**config.mk**
```make
export PLATFORM = asap7
export DESIGN_NAME = speck_iter_engine
export DESIGN_NICKNAME = d
export VERILOG_FILES = /design/src/rtl/speck_iter_engine.sv
export SDC_FILE = /design/constraint.sdc
export NUM_CORES = 2
export LEC_CHECK = 0
export CORE_MARGIN = 0.75
export CORE_UTILIZATION = 64
export CORNER = BC
export DETAILED_ROUTE_END_ITERATION = 7
export DONT_BUFFER_PORTS = 1
export PLACE_DENSITY_LB_ADDON = 0.15
export SLEW_MARGIN = 20
export SYNTH_ARGS = -nofsm -noshare
export SYNTH_HDL_FRONTEND = slang
export SYNTH_SLANG_ARGS = --single-unit
```
**constraint.sdc**
```tcl
# times in ps, capacitances in fF
create_clock -name clk -period 579 [get_ports clk]
set_input_delay 115.8 -clock clk [delete_from_list [all_inputs] [get_ports clk]]
set_output_delay 115.8 -clock clk [all_outputs]
set_load 5 [all_outputs]
```
**src/rtl/speck_iter_engine.sv**
```systemverilog
// Iterative SPECK engine: expands the master key into a round-key buffer, then
// runs one encrypt or decrypt round per clock over that buffer.
module speck_iter_engine #(
    parameter int unsigned WORD      = 64,
    parameter int unsigned KEY_WORDS = 2,
    parameter int unsigned ROUNDS    = 32
) (
    input  logic                        clk,
    input  logic                        rst_n,
    input  logic                        start,
    input  logic                        decrypt,
    input  logic                        reuse_key,
    input  logic [KEY_WORDS*WORD-1:0]   key,
    input  logic [2*WORD-1:0]           block_in,
    output logic                        ready,
    output logic                        busy,
    output logic                        done,
    output logic [2*WORD-1:0]           block_out,
    output logic                        key_cached
);

    localparam int unsigned ALPHA = (WORD == 16) ? 7 : 8;
    localparam int unsigned BETA  = (WORD == 16) ? 2 : 3;
    localparam int unsigned CW    = (ROUNDS > 1) ? $clog2(ROUNDS) : 1;
    localparam int unsigned KW    = KEY_WORDS * WORD;
    localparam int unsigned LW    = (KEY_WORDS - 1) * WORD;
    localparam int unsigned BW    = 2 * WORD;

    typedef enum logic [1:0] {
        S_IDLE   = 2'd0,
        S_EXPAND = 2'd1,
        S_CRYPT  = 2'd2,
        S_DONE   = 2'd3
    } state_t;

    function automatic logic [WORD-1:0] ror(input logic [WORD-1:0] v, input int unsigned n);
        return (v >> n) | (v << (WORD - n));
    endfunction

    function automatic logic [WORD-1:0] rol(input logic [WORD-1:0] v, input int unsigned n);
        return (v << n) | (v >> (WORD - n));
    endfunction

    state_t              state_q, state_d;
    logic                ready_d, busy_d, done_d;
    logic [CW-1:0]       ctr_q;
    logic                mode_q;
    logic [WORD-1:0]     x_q, y_q, k_q;
    logic [LW-1:0]       l_q;
    logic [WORD-1:0]     rk [ROUNDS];

    logic                accept, cache_hit, exp_last, crypt_last;
    logic [CW-1:0]       ctr_inc, ctr_dec, crypt_init_idle, crypt_init_exp;
    logic [WORD-1:0]     ks_l, ks_k, rk_cur;
    logic [LW-1:0]       l_shift;
    logic [WORD-1:0]     enc_x, enc_y, dec_x, dec_y, rnd_x, rnd_y;

    assign accept          = (state_q == S_IDLE) && start;
    assign cache_hit       = reuse_key && key_cached;
    assign ctr_inc         = ctr_q + CW'(1);
    assign ctr_dec         = ctr_q - CW'(1);
    assign exp_last        = (ctr_q == CW'(ROUNDS - 2));
    assign crypt_last      = mode_q ? (ctr_q == '0) : (ctr_q == CW'(ROUNDS - 1));
    assign crypt_init_idle = decrypt ? CW'(ROUNDS - 1) : '0;
    assign crypt_init_exp  = mode_q  ? CW'(ROUNDS - 1) : '0;

    // Key-schedule step: i is the current counter value.
    assign ks_l = (k_q + ror(l_q[WORD-1:0], ALPHA)) ^ WORD'(ctr_q);
    assign ks_k = rol(k_q, BETA) ^ ks_l;

    generate
        if (KEY_WORDS == 2) begin : g_l_single
            assign l_shift = ks_l;
        end else begin : g_l_multi
            assign l_shift = {ks_l, l_q[LW-1:WORD]};
        end
    endgenerate

    // Round datapath, both directions.
    assign rk_cur = rk[ctr_q];
    assign enc_x  = (ror(x_q, ALPHA) + y_q) ^ rk_cur;
    assign enc_y  = rol(y_q, BETA) ^ enc_x;
    assign dec_y  = ror(x_q ^ y_q, BETA);
    assign dec_x  = rol((x_q ^ rk_cur) - dec_y, ALPHA);
    assign rnd_x  = mode_q ? dec_x : enc_x;
    assign rnd_y  = mode_q ? dec_y : enc_y;

    // State register with registered status flags.
    always_ff @(posedge clk or negedge rst_n) begin
        if (!rst_n) begin
            state_q <= S_IDLE;
            ready   <= 1'b1;
            busy    <= 1'b0;
            done    <= 1'b0;
        end else begin
            state_q <= state_d;
            ready   <= ready_d;
            busy    <= busy_d;
            done    <= done_d;
        end
    end

    always_comb begin
        state_d = state_q;
        case (state_q)
            S_IDLE:   if (start) state_d = cache_hit ? S_CRYPT : S_EXPAND;
            S_EXPAND: if (exp_last) state_d = S_CRYPT;
            S_CRYPT:  if (crypt_last) state_d = S_DONE;
            S_DONE:   state_d = S_IDLE;
            default:  state_d = S_IDLE;
        endcase
    end

    // Flags are computed from the next state so they line up with it.
    always_comb begin
        ready_d = 1'b0;
        busy_d  = 1'b0;
        done_d  = 1'b0;
        case (state_d)
            S_IDLE:   ready_d = 1'b1;
            S_EXPAND: busy_d  = 1'b1;
            S_CRYPT:  busy_d  = 1'b1;
            S_DONE:   done_d  = 1'b1;
            default:  ready_d = 1'b0;
        endcase
    end

    always_ff @(posedge clk or negedge rst_n) begin
        if (!rst_n) begin
            ctr_q      <= '0;
            mode_q     <= 1'b0;
            x_q        <= '0;
            y_q        <= '0;
            k_q        <= '0;
            l_q        <= '0;
            block_out  <= '0;
            key_cached <= 1'b0;
        end else begin
            case (state_q)
                S_IDLE: begin
                    if (start) begin
                        mode_q <= decrypt;
                        x_q    <= block_in[BW-1:WORD];
                        y_q    <= block_in[WORD-1:0];
                        if (cache_hit) begin
                            ctr_q <= crypt_init_idle;
                        end else begin
                            k_q        <= key[WORD-1:0];
                            l_q        <= key[KW-1:WORD];
                            key_cached <= 1'b0;
                            ctr_q      <= '0;
                        end
                    end
                end
                S_EXPAND: begin
                    k_q <= ks_k;
                    l_q <= l_shift;
                    if (exp_last) begin
                        key_cached <= 1'b1;
                        ctr_q      <= crypt_init_exp;
                    end else begin
                        ctr_q <= ctr_inc;
                    end
                end
                S_CRYPT: begin
                    x_q <= rnd_x;
                    y_q <= rnd_y;
                    if (crypt_last) begin
                        block_out <= {rnd_x, rnd_y};
                    end else begin
                        ctr_q <= mode_q ? ctr_dec : ctr_inc;
                    end
                end
                default: ;
            endcase
        end
    end

    // Round-key buffer; contents are meaningless until key_cached is set.
    always_ff @(posedge clk) begin
        if (accept && !cache_hit) begin
            rk[0] <= key[WORD-1:0];
        end else if (state_q == S_EXPAND) begin
            rk[ctr_inc] <= ks_k;
        end
    end

endmodule
```
# After elaboration in Yosys (flattened, before gate mapping)
# Memory sizes are Yosys's and may differ from the RTL's.
# Index checks and enable logic that the tools add are counted.
[totals]
regBits = 396
output_inout_bits = 132
memories = 1
latch_bits = 0
word_cells = 101
rom_bits = 0
mem_bits_rw = 2048
inputBits = 261
[classes]
n_mux = 41
multipliers = 0
order_cmp = 0
div = 0
n_reduce_logical = 18
bitwise_logic = 12
shift = 0
n_eq_ne = 12
addsub = 5
[mem_list]
columns = ["name", "words", "word_bits", "rd", "rd_clocked_by_memory_dff", "write_ports", "line", "text"]
rows = [
  ["rk", 32, 64, 1, 0, 1, "50", "logic [WORD-1:0] rk [ROUNDS];"],
]
[op_table]
columns = ["cell", "n"]
rows = [
  ["64-bit two-way mux", 9],
  ["64-bit one-hot mux with 2 select lines", 4],
  ["64-bit XOR", 5],
  ["64-bit adder", 2],
  ["56-bit by 64-bit OR with 64-bit output", 2],
  ["64-bit by 3-bit OR with 64-bit output", 2],
  ["61-bit by 64-bit OR with 64-bit output", 1],
  ["64-bit by 8-bit OR with 64-bit output", 1],
  ["64-bit OR reduction", 1],
  ["64-bit subtractor", 1],
  ["64-bit by 5-bit XOR with 64-bit output", 1],
  ["5-bit two-way mux", 8],
  ["5-bit one-hot mux with 3 select lines", 1],
  ["1-bit two-way mux", 13],
  ["5-bit == test, second input constant", 2],
  ["2-bit == test, second input constant", 4],
  ["2-bit two-way mux", 4],
  ["2-bit inequality test, second input constant", 4],
  ["2-bit one-hot mux with 4 select lines", 1],
  ["2-bit AND reduction", 3],
  ["3-bit AND reduction", 2],
  ["5-bit by 1-bit adder with 5-bit output, second input constant", 1],
  ["5-bit zero test", 1],
  ["5-bit by 1-bit subtractor with 5-bit output, second input constant", 1],
  ["9 further kinds", 14],
]

# Depth between registers and ports, before layout
[depth]
depth_word = 7
mapped_depth = 22
ltp_nobuf = 18

# Worst setup path after synthesis
# No wires, ideal clock.
[synth_timing]
path_kind = "reg2reg"
from = "reg ctr_q[0]"
to = "reg block_out[124]"
n_path_buf = 4
synth_period_minus_slack_ps = 494.5
path_slack_ps = 84.5
arrival_time_ps = 488.5
setup_time_ps = 6.0
required_ps = 573.0
stages_incl_launch_ff = 22
path_cell_list = "DFFASRHQNx1 > INVx2 > BUFx2 > BUFx2 > BUFx2 > BUFx2 > AOI211x1 > OR3x1 > AOI22x1 > XNOR2x2 > INVx1 > FAx1 > NAND2x1 > AO31x2 > MAJx2 > AND5x1 > OA211x2 > OR3x1 > AND2x2 > AOI221x1 > AND3x1 > OR4x1"
[synth_via]
elab_chain_cells = 5
elab_cells_between_ends = 10
classes_between = "add/sub (1); eq/ne (1); mux (2); bitwise (3); reduce/logical (2); memory (1)"
[synth_rtl]
columns = ["item", "line", "text"]
rows = [
  ["start, declared", "46", "logic [CW-1:0] ctr_q;"],
  ["start signal, assigned", "146", "ctr_q <= crypt_init_idle;"],
  ["start signal, assigned", "160", "ctr_q <= crypt_init_exp;"],
  ["start signal, assigned", "162", "ctr_q <= ctr_inc;"],
  ["memory 32 x 64 bit", "-", ""],
  ["64-bit XOR", "84", "assign dec_x = rol((x_q ^ rk_cur) - dec_y, ALPHA);"],
  ["64-bit subtractor", "84", ""],
  ["64-bit by 8-bit OR with 64-bit output", "41", "return (v << n) | (v >> (WORD - n));"],
  ["64-bit two-way mux", "85", "assign rnd_x = mode_q ? dec_x : enc_x;"],
  ["end signal, assigned", "169", "block_out <= {rnd_x, rnd_y};"],
  ["end, declared", "18", "output logic [2*WORD-1:0] block_out,"],
]
# Several ways; a longest one is shown, not always the timed one.
# A chain may end at the register's enable or synchronous reset.

# Worst setup path after layout
[layout_timing]
from = "reg ctr_q[0]"
to = "reg x_q[4]"
[layout_via]
elab_chain_cells = 6
elab_cells_between_ends = 7
classes_between = "add/sub (1); mux (2); bitwise (3); memory (1)"
[layout_rtl]
columns = ["item", "line", "text"]
rows = [
  ["memory 32 x 64 bit (*)", "-", ""],
  ["64-bit XOR", "84", ""],
  ["64-bit subtractor", "84", ""],
  ["64-bit by 8-bit OR with 64-bit output", "41", ""],
  ["64-bit two-way mux (*)", "85", ""],
  ["64-bit one-hot mux with 2 select lines (*)", "139", "case (state_q)"],
  ["end signal, assigned", "143", "x_q <= block_in[BW-1:WORD];"],
  ["end signal, assigned", "166", "x_q <= rnd_x;"],
  ["end, declared", "48", "logic [WORD-1:0] x_q, y_q, k_q;"],
]
# Mark *: on every way between the ends. The rest lies on a longest branch, timed or not.

==> results.sh <==
export IMPL_dp_hpwl_um=43280
export IMPL_slowest_delay_ps=71
export IMPL_yosysSeqAreaShare_pct=36.31
export IMPL_clock_path_buffers=4
export IMPL_dpl_cell_area_sq_um=2037
export IMPL_initial_core_util_pct=64.33
export IMPL_rows=209
export IMPL_insertedDiodeCount=0
export IMPL_grt_pass1_vias=125700
export IMPL_finalHoldViolCount=0
export IMPL_wire_per_inst_um=3.637
export IMPL_top_layer_used="M7"
export IMPL_grtUsageTotal_pct=20.26
export IMPL_place_gp_congestion=0.6748
export IMPL_die_area_sq_um=3388
export IMPL_clkTransAtPathRegs_ps=16
export IMPL_dr_wl_m4_um=11950
export IMPL_slowest_stage="NAND2x2"
export IMPL_drt_pre_antenna_iters=8
export IMPL_yosys_area_share_simple_pct=22.40
export IMPL_drc=0
export IMPL_finalSetupViolCount=63
export IMPL_violations="setup timing"
export IMPL_cts_made_buffers=134
export IMPL_yosys_cell_types_count=54
export IMPL_port_buffers=0
export IMPL_fin_util_pct=66.35
export IMPL_fillerInstances=16960
export IMPL_tightestPinTransition_ps=262.1
export IMPL_status="finished with violations"
export IMPL_ys_seq_elements=2444
export IMPL_viasPerCell=9.137
export IMPL_finalMaxSlewViolations=0
export IMPL_cap_violations=0
export IMPL_grt_max_degree=157
export IMPL_dr_wl_m3_um=26970
export IMPL_tns_ps=-1177
export IMPL_synth_comb_area_leader="compound AO/OA/AOI/OAI gates"
export IMPL_antenna_left=0
export IMPL_fmax_mhz=1621
export IMPL_drt_iter0_drc=4271
export IMPL_drive_gt1_share_pct=30.69
export IMPL_synth_async_reset_ratio_pct=16.20
export IMPL_htree_levels=4
export IMPL_wirelength_um=60140
export IMPL_cts_sinks=2444
export IMPL_cts_root_buf="BUFx16f"
export IMPL_required_ps=671
export IMPL_synth_area_per_cell_sq_um=0.1275
export IMPL_core_area_sq_um=3200
export IMPL_dieHeight_um=58.21
export IMPL_clkLatencyLatePin_ps=104
export IMPL_min_path_type="input port to register"
export IMPL_layout_setup_ws_ps=-37.82
export IMPL_dieWidth_um=58.21
export IMPL_grt_remaining_overflow=0
export IMPL_final_cell_area_sq_um=2123
export IMPL_startpoint_type="register"
export IMPL_period_share_pct=106.5
export IMPL_multi_input_area_sq_um=1156
export IMPL_crit_fanout=53
export IMPL_cp_arrival_ps=708
export IMPL_synthXorXnorAreaFrac_pct=4.842
export IMPL_synth_ff_type="DFFHQNx1"
export IMPL_regArea_sq_um=747.3
export IMPL_cts_tree="done"
export IMPL_grt_pass1_wl_um=83170
export IMPL_syn_inst=16150
export IMPL_worstSetupPathType="register to register"
export IMPL_vias=151100
export IMPL_maxSlewHeadroom_pct=18.08
export IMPL_synth_fa_ha_area_share_pct=1.254
export IMPL_area_growth_pct=3.143
export IMPL_clock_skew_ps=13.52
export IMPL_synth_area_sq_um=2058
export IMPL_synth_compound_area_share_pct=27.54
export IMPL_period_needed_ps=616.8
export IMPL_fin_nets=16070
export IMPL_path_cells="BUFx24 > NAND2x2 > BUFx6f > BUFx3 > OAI22x1 > OA211x2 > OR4x1 > AND4x1 > XOR2x2 > AND4x1 > AND2x2 > AND2x2 > AOI221x1 > OA211x2 > OR4x1 > OA21x2"
export IMPL_cp_end_kind="register"
export IMPL_synth_warnings=1
export IMPL_pin_count=393
export IMPL_wl_m2_um=19290
[cells in the final DEF, fill, tap and decap left out, types with 25 or more instances in the layout]
cell type	count
AO21x1	2528
AO32x1	27
MAJx2	192
OA21x2	662
OA22x2	25
BUFx16f	25
AOI221x1	91
AND3x1	180
DFFASRHQNx1	396
AO31x2	35
AOI211x1	93
OA222x2	77
DFFHQNx1	2048
NAND3x1	33
AND4x1	101
OAI21x1	276
AO22x1	31
AOI21x1	97
OR3x1	300
AOI22x1	25
OA211x2	809
AO221x1	165
BUFx24	132
BUFx3	320
NAND2x1	1186
BUFx6f	135
INVx1	1138
OA31x2	102
BUFx2	97
AND2x2	1160
TIEHIx1	396
XNOR2x2	370
OAI22x1	37
XOR2x2	247
OR2x2	274
AO222x2	68
NOR2x1	1700
NOR3x1	69
OR4x1	73
[per-layer routing]
layer	track usage, %	vias up
M7	0.02423	-
M6	0.2229	2
M5	3.853	43
M4	11.28	1189
M3	38.55	13640
M2	46.06	82730
M1	-	53480
[worst paths after layout]
kind                              start       end  slack, ps  depth (start not counted)
setup / recovery               ctr_q[0]    x_q[4]        -38                         16
hold / removal             block_in[90]   x_q[26]         18                          1
setup reg to reg               ctr_q[0]    x_q[4]        -38                         16
hold reg to reg                rk[3][2]  rk[3][2]         36                          1
max in group asynchronous         rst_n   l_q[21]        430                          2
min in group asynchronous         rst_n  ctr_q[3]         19                          1
[worst max-delay path: cells and delay by family (launching register included)]
| kind | cells | cell delay (ps) |
|---|---|---|
| flops | 1 | 64 |
| xor+xnor | 1 | 38 |
| buf+inv | 3 | 91 |
| compound gates | 5 | 106 |
| simple gates | 7 | 222 |
[cells by family after synthesis]
logic type,count (synthesis)
AO/OA/AOI/OAI,5175
XOR/XNOR,621
flip-flops,2444
buffers and inverters,2567
other,1
AND/OR/NAND/NOR,5143
adder cells (fa/ha/maj),195
[cell usage after synthesis (all sizes together), types with 25 or more instances]
| cell | count | share of area (%) |
|---|---|---|
| OR3 | 301 | 1.3 |
| AO22 | 31 | 0.20 |
| OAI21 | 276 | 1.6 |
| NOR3 | 69 | 0.54 |
| AOI21 | 97 | 0.55 |
| XOR2 | 247 | 1.9 |
| AO31 | 35 | 0.40 |
| DFFHQN | 2048 | 29 |
| AND2 | 1168 | 5.0 |
| DFFASRHQN | 396 | 7.3 |
| OR4 | 73 | 0.36 |
| AO222 | 68 | 0.58 |
| AOI211 | 93 | 0.79 |
| AO21 | 2531 | 11 |
| OA22 | 25 | 0.18 |
| OA222 | 77 | 0.65 |
| AO32 | 27 | 0.15 |
| AND4 | 107 | 0.53 |
| MAJ | 192 | 1.2 |
| AOI221 | 91 | 0.90 |
| OA211 | 809 | 4.6 |
| AO221 | 165 | 1.2 |
| AND3 | 195 | 0.83 |
| OA31 | 102 | 1.1 |
| OR2 | 274 | 1.2 |
| NOR2 | 1702 | 7.2 |
| NAND2 | 1192 | 5.1 |
| AOI22 | 25 | 0.18 |
| OA21 | 662 | 3.3 |
| BUF | 1422 | 5.2 |
| OAI22 | 37 | 0.26 |
| NAND3 | 33 | 0.26 |
| XNOR2 | 374 | 2.9 |
| INV | 1145 | 2.4 |
[registers in the layout, indices dropped and copies added (netlist names), 2 cells and up]
signal	cells
block_out	128
ctr_q	5
k_q	64
l_q	64
rk	2048
state_q	2
x_q	64
y_q	64
[what timing repair did]
item	CTS	global route
hold buffers	78	0
setup endpoints to repair	0	68
setup buffers	0	8
hold endpoints to repair	162	0
[final cells by class]
type,instances,share of cell area (%)
Tie cell,396,0.8159
Timing Repair Buffer,547,2.739
Clock inverter,33,0.2376
Multi-Input combinational cell,11130,54.44
Sequential cell,2444,35.20
Tap cell,629,0.8640
Clock buffer,207,3.331
Inverter,1145,2.372
[through the flow]
step / hold WS, ps / std cells / setup slack (ps)
2_1_floorplan: 34.37 / 16540 / 84.49
3_3_place_gp: 35.87 / 16200 / 25.23
3_5_place_dp: 36.04 / 16200 / 23.82
4_1_cts: 0.001360 / 16520 / 14.63
5_1_grt: 13.05 / 16540 / -16.01
6_report: 18.16 / 16540 / -37.82
Power is left out: the tool's default activity adds up to more than one toggle a clock period on the data nets, which glitch-free logic cannot reach.
